**src/rtl/mem_arbiter_pkg.sv**
```systemverilog
// mem_arbiter_pkg: shared types for the fetch/data memory arbiter
package mem_arbiter_pkg;
    typedef enum logic [1:0] {OWN_NONE, OWN_IF, OWN_D} owner_e;
    localparam int unsigned REQ_IF = 0;
    localparam int unsigned REQ_D  = 1;
endpackage

```
**src/rtl/mem_arbiter_rr_arbiter2.sv**
```systemverilog
// rr_arbiter2: two-way round-robin arbiter, data is treated as last-granted after reset
module rr_arbiter2 (
    input  logic       clk,
    input  logic       rst_n,
    input  logic [1:0] req,
    output logic [1:0] grant
);
    logic last_d;
    always_comb begin
        grant[0] = req[0] & (~req[1] | last_d);
        grant[1] = req[1] & (~req[0] | ~last_d);
    end
    always_ff @(posedge clk) begin
        if (!rst_n) last_d <= 1'b1;
        else if (|grant) last_d <= grant[1];
    end
endmodule

```
**src/rtl/mem_arbiter.sv**
```systemverilog
// mem_arbiter: shares one single-cycle RAM port between instruction fetch and load/store
module mem_arbiter
    import mem_arbiter_pkg::*;
#(
    parameter int ADDR_W = 32,
    parameter int DATA_W = 32
) (
    input  logic                clk,
    input  logic                rst_n,
    input  logic                if_req,
    input  logic [ADDR_W-1:0]   if_addr,
    output logic                if_gnt,
    output logic                if_rvalid,
    output logic [DATA_W-1:0]   if_rdata,
    input  logic                d_req,
    input  logic                d_we,
    input  logic [ADDR_W-1:0]   d_addr,
    input  logic [DATA_W-1:0]   d_wdata,
    input  logic [DATA_W/8-1:0] d_be,
    output logic                d_gnt,
    output logic                d_rvalid,
    output logic [DATA_W-1:0]   d_rdata,
    output logic [ADDR_W-1:0]   mem_addr,
    output logic                mem_we,
    output logic [DATA_W-1:0]   mem_wd,
    output logic [DATA_W/8-1:0] mem_be,
    input  logic [DATA_W-1:0]   mem_rd
);
    logic [1:0] req, grant;
    owner_e     owner;
    logic       store_q;
    assign req = {d_req & rst_n, if_req & rst_n};
    rr_arbiter2 u_rr (
        .clk   (clk),
        .rst_n (rst_n),
        .req   (req),
        .grant (grant)
    );
    always_ff @(posedge clk) begin
        if (!rst_n) begin
            owner   <= OWN_NONE;
            store_q <= 1'b0;
        end else begin
            owner   <= grant[REQ_IF] ? OWN_IF : grant[REQ_D] ? OWN_D : OWN_NONE;
            store_q <= grant[REQ_D] & d_we;
        end
    end
    always_comb begin
        if_gnt    = grant[REQ_IF];
        d_gnt     = grant[REQ_D];
        mem_addr  = grant[REQ_D] ? d_addr : if_addr;
        mem_we    = grant[REQ_D] & d_we;
        mem_wd    = d_wdata;
        mem_be    = grant[REQ_D] ? d_be : {(DATA_W/8){grant[REQ_IF]}};
        if_rvalid = rst_n && owner == OWN_IF;
        d_rvalid  = rst_n && owner == OWN_D;
        if_rdata  = if_rvalid ? mem_rd : '0;
        d_rdata   = (d_rvalid && !store_q) ? mem_rd : '0;
    end
endmodule

```
**config.mk**
```make
export PLATFORM = asap7
export DESIGN_NAME = mem_arbiter
export DESIGN_NICKNAME = d
export VERILOG_FILES = /design/src/rtl/mem_arbiter_pkg.sv /design/src/rtl/mem_arbiter_rr_arbiter2.sv /design/src/rtl/mem_arbiter.sv
export SDC_FILE = /design/constraint.sdc
export NUM_CORES = 1
export LEC_CHECK = 0
export BUFFER_PORTS_ARGS = -buffer_cell BUFx4_ASAP7_75t_R
export CELL_PAD_IN_SITES_DETAIL_PLACEMENT = 0
export CELL_PAD_IN_SITES_GLOBAL_PLACEMENT = 1
export CORE_ASPECT_RATIO = 1.5
export CORE_UTILIZATION = 19
export CORNER = BC
export CTS_BUF_LIST = BUFx8_ASAP7_75t_R
export CTS_CLUSTER_SIZE = 12
export DETAILED_ROUTE_END_ITERATION = 8
export GPL_ROUTABILITY_DRIVEN = 0
export PLACE_DENSITY_LB_ADDON = 0.1
export SYNTH_ARGS = -nofsm -noshare
export SYNTH_HDL_FRONTEND = slang
export SYNTH_SLANG_ARGS = --single-unit
```
**constraint.sdc**
```tcl
# times in ps, capacitances in fF
create_clock -name clk -period 165 [get_ports clk]
set_input_delay 16.5 -clock clk [delete_from_list [all_inputs] [get_ports clk]]
set_output_delay 16.5 -clock clk [all_outputs]
set_load 1 [all_outputs]
```
==> results of run 1 <==
## per-layer routing
| metal | track usage (%) | up-vias | part of all wire, % |
|---|---|---|---|
| M7 | 0 | - | 0 |
| M6 | 0.206 | 0 | 0.10 |
| M5 | 3.55 | 10 | 9.2 |
| M4 | 5.05 | 143 | 17 |
| M3 | 13.2 | 227 | 44 |
| M2 | 11.7 | 1213 | 30 |
| M1 | - | 1051 | - |
## metrics by stage
stage	total power, mW	hold slack (ps)
after global routing	0.493	6.65
after floorplan	0.175	16.5
after detailed placement	0.334	33.0
after global placement	0.334	33.0
final	0.478	6.35
after CTS	0.468	6.14
## state kept, by name, summed over array words and instances, names as in the netlist
signal       flops
owner            2
store_q          1
u_rr.last_d      1
## worst min-delay path by stage
stage	startpoint	to	slack [ps]	cells past startpoint
after floorplan	if_req	owner[0]	17	1
after global placement	d_wdata[0]	mem_wd[0]	33	0
after detailed placement	d_wdata[0]	mem_wd[0]	33	0
after CTS	d_we	store_q	6	2
after global routing	d_we	store_q	7	2
final	d_we	store_q	6	2
## what timing repair did
item                                    in CTS  in global routing
setup buffers                                1                  1
endpoints found under the setup margin     103                103
gates resized for setup                    132                 72
pin swaps                                   42                 21
cloned                                       7                  1
## cell type report
type,count,area [sq um]
fill,550,61.7
inverter,6,0.335
multi-input combinational,151,18.5
timing repair buffer,228,26.9
tap,96,2.80
clock buffer,3,0.525
sequential,4,1.18
## cells in the mapped netlist, drive strengths merged
| cell type | instances |
|---|---|
| AO21 | 32 |
| DFFHQN | 4 |
| AND2 | 72 |
| NAND2 | 1 |
| OAI21 | 1 |
| OA21 | 4 |
| BUF | 52 |
| OA211 | 33 |
| AND3 | 4 |
| AND4 | 1 |
| INV | 6 |
## report_power, final
group	total, mW	internal [mW]	leakage (nW)	switching [mW]
clock network	0.0985	0.0816	0.457	0.0169
registers	0.0416	0.0394	0.653	0.00217
logic	0.338	0.234	43.2	0.103
## cell families (layout without fill, tap and decap cells)
family / after synthesis / count (layout) / synth area share, %
simple gates: 78 / 81 / 37.9
compound gates: 70 / 70 / 35.2
flops: 4 / 4 / 5.39
buf+inv: 58 / 237 / 21.6
==> out/qor.yml, run 1 <==
status: "finished with violations"
failed_checks: "negative setup slack"
crit_family: "flip-flops"
required_ps: 149
drt_iter0_markers: 47
pre_cts_ws_ps: 9.12
grt_pass1_wl_microns: 1410
start_util_pct: 19.3
worstSetupStartpoint: "u_rr.last_d"
row_count: 48
cp.depth: 5
yosysTopAreaCell: "AND2x2"
path_clk_slew_ps: 7
clock_sinks: 4
power-per-cell-area_nw_per_um2: 9510
finalSetupViolCount: 79
cpMaxStageDelayCell: "DFFHQNx2"
slew_viol_final: 0
synth_top_area_share_pct: 20.6
yosys-top-cells-area: "AND2x2 21%, OA211x2 18%, AND2x4 14%, AO21x2 14%, BUFx2 13%"
synth_area_sq_um: 21.6
period_minus_slack_ps: 181
crit_end: "mem_be[0]"
drc: 0
fmax_mhz: 5510
slowest_delay_ps: 48
die_w_microns: 10.7
layout_commonest_cell: "BUFx4"
core_area_sq_um: 112
arrival_ps: 165
startpoint_type: "flop"
die_y_microns: 15.1
synth_seq_area_share_pct: 5.39
p_leak_nw: 44.3
grt_max_degree: 25
ys_types: 17
m4WireLength_microns: 161
r2r_start: "u_rr.last_d"
cp_cell_sequence: "BUFx3 > NAND2x1 > AND2x2 > OA21x2 > BUFx4"
fin_ws_ps: -16.4
worstMarginPinSlew_ps: 34.7
die-area_sq_um: 161
drive_gt1_share_pct: 96.7
route.m3.wl_microns: 424
drt-m2-wl_microns: 290
ioPinCount: 274
grt_setup_unrepaired: "true"
critical_path_buf_inv_count: 2
layout_common_cells: "132 x BUFx4, 84 x BUFx6f, 57 x AND2x4, 33 x OA211x2, 30 x AO21x2"
grt_usage_pct: 6.82
drv_cap: 0
ctsHoldBuffers: 0
stdcell_area_sq_um: 50.2
nets: 531
grt_overflow: 0
portBuffers: 209
relSlewSlack_pct: 89.1
ys_seq_elements: 4
hold_class: "input pin to flop"
clk_latency_ps: 30
netlist_instances: 210
cts-root-buf: "BUFx8"
dpl.hpwl_microns: 763
path_max_fanout: 5
final_cells: 488
fin_util_pct: 44.9
avgViaCountPerCell: 5.42
clock_skew_ps: 0.196
regToRegEndpoint: "u_rr.last_d"
routed_wl_microns: 967
ant_nets: 0
dr.pass1.iters: 2
yosys_warnings: 1
cts_tree: "built"
wire_per_inst_microns: 1.98
end_kind: "primary output"
crit_type: "flop to primary output"
grt_pass1_vias: 2729
vdd.ir_drop.worst_mv: 3.56
syn-num-nets: 347
num_vias: 2644
cts_max_path_buffers: 2
ctsHtreeMaxLevel: 1
r2r_slack_ps: 36
fin_crit_sh_pct: 110
hold_violations: 0
syn_to_final_growth_pct: 132
worst-r2r-cell-count: 5
numCtsBuffers: 3
diodes: 0
syn_avg_cell_area_sq_um: 0.103
tns_ps: -952
placed_area_sq_um: 42.9
place_inst: 476
(Power assumes the default switching activity.)
==> run 2, diff against run 1 <==
Settings changed: CORE_ASPECT_RATIO 1.5 to 0.5.
==> run 2 against run 1 <==
The run still ends with negative setup slack unresolved. Sequential share of layout area about the same. Total power rose by 3.9%. Register-to-register slack worse by 14 ps. Critical path depth is the same. Cell count down 8.4%. Sequential power grew 1%. First-iteration DRC count down 45%. Setup slack worse by 3.4 ps. Largest power group unchanged.
==> out/qor.yml, run 2 (synthesis results as in run 1) <==
drt-m2-wl_microns: 306  # +5.5%
vdd.ir_drop.worst_mv: 2.22  # -38%
finalPower_uw: 496  # +3.9%
grt_overflow: 0  # unchanged
cts_max_path_buffers: 2  # unchanged
stdcell_area_sq_um: 50.5  # +0.49%
cp_cell_sequence: "INVx1 > AND4x2 > BUFx4f > AND2x4 > BUFx6f"
nets: 532  # +0.19%
dr.pass1.iters: 3  # +1
tns_ps: -1109  # -157 ps
fin_crit_sh_pct: 112  # +2.0 points
clock_sinks: 4  # unchanged
layout_commonest_cell: "BUFx4"
cts_tree: "built"
reg.largest.list: "owner x2, store_q x1, u_rr.last_d x1"
placed_area_sq_um: 41.3  # -3.8%
period_minus_slack_ps: 185  # +3.36 ps
relSlewSlack_pct: 84.3  # -4.8 points
die_w_microns: 17.1  # +60%
crit_family: "simple AND/OR/NAND/NOR gates"
slowest_delay_ps: 39  # -9 ps
start_util_pct: 19.8  # +0.45 points
clk_latency_ps: 30  # about the same
drv_cap: 0  # unchanged
avgViaCountPerCell: 6.19  # +14%
portBuffers: 209  # unchanged
worstSetupStartpoint: "owner[1]"
grt_usage_pct: 6.68  # -0.14 points
p_leak_nw: 46.3  # +4.6%
nFillCells: 542  # -1.5%
arrival_ps: 168  # +3 ps
power-per-cell-area_nw_per_um2: 9840  # +3.4%
critical_path_buf_inv_count: 3  # +1
wire_per_inst_microns: 2.20  # +11%
hold_class: "input pin to flop"
status: "finished with violations"
num_vias: 2765  # +4.6%
ctsHtreeMaxLevel: 1  # unchanged
finalSetupViolCount: 93  # +18%
core_area_sq_um: 109  # -2.3%
grt_setup_unrepaired: "true"
path_clk_slew_ps: 7  # about the same
cts-root-buf: "BUFx8"
largest_reg_flops: 2  # unchanged
required_ps: 149  # about the same
drc: 0  # unchanged
route.m3.wl_microns: 432  # +1.9%
drive_gt1_share_pct: 96.9  # +0.26 points
numCtsBuffers: 3  # unchanged
grt_max_degree: 34  # +36%
row_count: 27  # -44%
diodes: 0  # unchanged
path_max_fanout: 6  # +1
ant_nets: 0  # unchanged
final_cells: 447  # -8.4%
end_kind: "primary output"
die_y_microns: 9.55  # -37%
ioPinCount: 274  # unchanged
layout_common_cells: "110 x BUFx4, 103 x BUFx6f, 62 x AND2x4, 33 x OA211x2, 30 x AO21x2"
place_inst: 432  # -9.2%
ctsHoldBuffers: 0  # unchanged
syn_to_final_growth_pct: 133
fmax_mhz: 5410  # -1.8%
failed_checks: "negative setup slack"
routed_wl_microns: 984  # +1.8%
startpoint_type: "flop"
top_register: "owner"
hp-start: "d_we"
grt_pass1_vias: 2824  # +3.5%
cpMaxStageDelayCell: "AND4x2"
dpl.hpwl_microns: 768  # +0.64%
clock_skew_ps: 0.262  # +0.0660 ps
drt_iter0_markers: 26  # -45%
slew_viol_final: 0  # unchanged
hold_violations: 0  # unchanged
worstMarginPinSlew_ps: 50.2  # +15.4 ps
crit_type: "flop to primary output"
m4WireLength_microns: 134  # -17%
die-area_sq_um: 163  # +1.1%
r2r_start: "u_rr.last_d"
grt_pass1_wl_microns: 1390  # -0.85%
fin_ws_ps: -19.8  # -3.36 ps
==> run 2: cell type report <==
type | count | area [sq um] | area share (%)
timing repair buffer | 228 | 27.8 | 55.0
multi-input combinational | 152 | 19.1 | 37.8
tap | 54 | 1.57 | 3.12
sequential | 4 | 1.18 | 2.34
clock buffer | 3 | 0.525 | 1.04
inverter | 6 | 0.365 | 0.722
==> run 2: what timing repair did <==
action,CTS,global route
endpoints found under the setup margin,103,104
pin swaps,25,40
setup buffers,2,3
gates resized for setup,142,119
cloned,4,3
==> run 2: per-stage QoR <==
stage / worst slack (ps) / hold WS (ps) / utilization [%]
global placement: -0.952 / 33.0 / 37.7
finish: -19.8 / 6.42 / 46.1
detailed placement: -2.78 / 33.0 / 37.7
global route: -23.9 / 6.98 / 46.1
CTS: -20.2 / 6.07 / 42.3
floorplan: 33.0 / 16.5 / -
==> run 2: where the power goes <==
part           internal, mW  total [mW]  switching, mW
Combinational         0.247       0.356          0.109
Sequential           0.0394      0.0420        0.00263
Clock                0.0816      0.0986         0.0170
==> run 2: worst paths after layout <==
kind         slack (ps)          end  cells past startpoint
max                 -20  d_rdata[15]                      5
min                   6      store_q                      2
max reg2reg          22  u_rr.last_d                      6
min reg2reg          71  u_rr.last_d                      2
==> run 2: routing by layer <==
layer	global-route usage, %	up-vias
M5	4.37	4
M4	3.70	167
M6	0.0799	0
M2	11.8	1298
M1	-	1055
M7	0	-
M3	12.9	241
==> run 2: worst register-to-register path: stages (launching register included) <==
cell and delay, ps:
DFFHQNx2 52, BUFx3 21, NAND2x2 7, BUFx3 13, BUFx3 12, OA211x2 24, INVx1 6
==> run 3, diff against run 2 <==
Settings changed: ABC_CLOCK_PERIOD_IN_PS from default to 165, HOLD_SLACK_MARGIN from default to 15.0.
==> run 3 against run 2 <==
The run still ends with negative setup slack unresolved. Fmax fell by 0.10%. Sequential share of layout area barely moved. Flip-flop and latch count did not move. Total power fell by 2.9%. Critical path type unchanged. Largest cell class unchanged.
==> out/qor.yml, run 3 (synthesis results as in run 1) <==
status: "finished with violations"
failed_checks: "negative setup slack"
avgViaCountPerCell: 6.21  # +0.37%
drt-m2-wl_microns: 305  # -0.33%
die_w_microns: 17.1  # unchanged
num_vias: 2769  # +0.14%
ant_nets: 0  # unchanged
end_kind: "primary output"
fmax_mhz: 5410  # -0.10%
core_area_sq_um: 109  # unchanged
die_y_microns: 9.55  # unchanged
fin_crit_sh_pct: 112  # +0.11 points
vdd.ir_drop.worst_mv: 2.19  # -1.2%
largest_reg_flops: 2  # unchanged
die-area_sq_um: 163  # unchanged
ctsHtreeMaxLevel: 1  # unchanged
hold_class: "input pin to flop"
grt_pass1_vias: 2836  # +0.42%
cts-root-buf: "BUFx8"
m4WireLength_microns: 134  # unchanged
clock_skew_ps: 0.265  # +0.00273 ps
clock_sinks: 4  # unchanged
cpMaxStageDelayCell: "AND4x2"
dr.pass1.iters: 3  # unchanged
crit_type: "flop to primary output"
power-per-cell-area_nw_per_um2: 9720  # -1.2%
worstMarginPinSlew_ps: 50.2  # +0.000153 ps
cts_tree: "built"
drv_cap: 0  # unchanged
cts_max_path_buffers: 2  # unchanged
worst-r2r-cell-count: 4  # -2
tns_ps: -1201  # -91.8 ps
path_max_fanout: 6  # unchanged
ioPinCount: 274  # unchanged
period_minus_slack_ps: 185  # +0.186 ps
reg.largest.list: "owner x2, store_q x1, u_rr.last_d x1"
finalSetupViolCount: 92  # -1.1%
grt_max_degree: 34  # unchanged
drc: 0  # unchanged
top_register: "owner"
grt_pass1_wl_microns: 1400  # +0.22%
portBuffers: 209  # unchanged
grt_usage_pct: 6.69  # +0.013 points
layout_common_cells: "124 x BUFx4, 87 x BUFx6f, 62 x AND2x4, 33 x OA211x2, 30 x AO21x2"
routed_wl_microns: 985  # +0.10%
cp_cell_sequence: "INVx1 > AND4x2 > BUFx6f > AND2x2 > BUFx4"
drt_iter0_markers: 28  # +7.7%
grt_overflow: 0  # unchanged
dpl.hpwl_microns: 768  # unchanged
row_count: 27  # unchanged
diodes: 0  # unchanged
slowest_delay_ps: 39  # about the same
startpoint_type: "flop"
nFillCells: 550  # +1.5%
drive_gt1_share_pct: 96.7  # -0.26 points
slew_viol_final: 0  # unchanged
syn_to_final_growth_pct: 129
nets: 531  # -0.19%
wire_per_inst_microns: 2.21  # +0.33%
grt_setup_unrepaired: "true"
required_ps: 149  # about the same
relSlewSlack_pct: 84.3  # unchanged
layout_commonest_cell: "BUFx4"
fin_hold_ws_ps: 16.4  # +9.98 ps
start_util_pct: 19.8  # unchanged
fin_ws_ps: -20.0  # -0.186 ps
arrival_ps: 168  # about the same
path_clk_slew_ps: 7  # about the same
clk_latency_ps: 30  # about the same
numCtsBuffers: 3  # unchanged
p_leak_nw: 45.2  # -2.6%
hold_depth: 3  # +1
route.m3.wl_microns: 431  # -0.23%
hold_violations: 0  # unchanged
==> run 3: cell count changes in the layout (fill, tap and decap cells not counted), sizes merged <==
cell / delta
BUF: -1
==> run 3: worst paths after layout <==
path,start,to,slack (ps)
worst min register to register,u_rr.last_d,owner[0],67
worst max-delay path,owner[1],d_rdata[6],-20
worst max register to register,u_rr.last_d,store_q,39
worst min-delay path,d_req,owner[0],16
==> run 3: repair_timing <==
item                                   in CTS  in global routing
endpoints found under the hold margin       2                  0
pin swaps                                  25                 36
setup endpoints to repair                 103                104
gates resized for setup                   142                 88
setup buffers                               2                  0
cloned                                      4                  3
hold buffers                                2                  0
==> run 3: per-layer routing <==
layer	share of wire (%)	GRT usage, %
M3	44	13.0
M7	0	0
M4	14	3.70
M6	0	0.0799
M5	11	4.37
M2	31	11.8
==> run 3: area by class of cell <==
| cell class | count | area, sq um | share of cell area [%] |
|---|---|---|---|
| tap | 54 | 1.57 | 3.17 |
| inverter | 6 | 0.365 | 0.734 |
| sequential | 4 | 1.18 | 2.38 |
| multi-input combinational | 152 | 19.0 | 38.3 |
| clock buffer | 3 | 0.525 | 1.06 |
| timing repair buffer | 227 | 27.0 | 54.3 |
==> run 3: worst max-delay path, delay by kind of cell (launching register included) <==
kind / cells / cell delay (ps)
AND/OR/NAND/NOR: 2 / 53
buffers and inverters: 3 / 46
flip-flops: 1 / 37
==> run 3: per-stage QoR <==
step                instance area, sq um  utilization, %  setup slack, ps  power, mW  std cells
floorplan                           21.6               -             33.0      0.175        210
global placement                    41.3            37.7           -0.952      0.328        432
detailed placement                  41.3            37.7            -2.78      0.330        432
CTS                                 46.4            42.4            -20.2      0.468        443
global route                        49.6            45.4            -24.1      0.497        446
finish                              49.6            45.4            -20.0      0.482        446
==> run 3: power breakdown <==
part	internal, mW	leakage (nW)	total (mW)	switching [mW]
clock	0.0816	0.457	0.0987	0.0170
sequential	0.0394	0.653	0.0421	0.00269
combinational	0.236	44.1	0.342	0.105
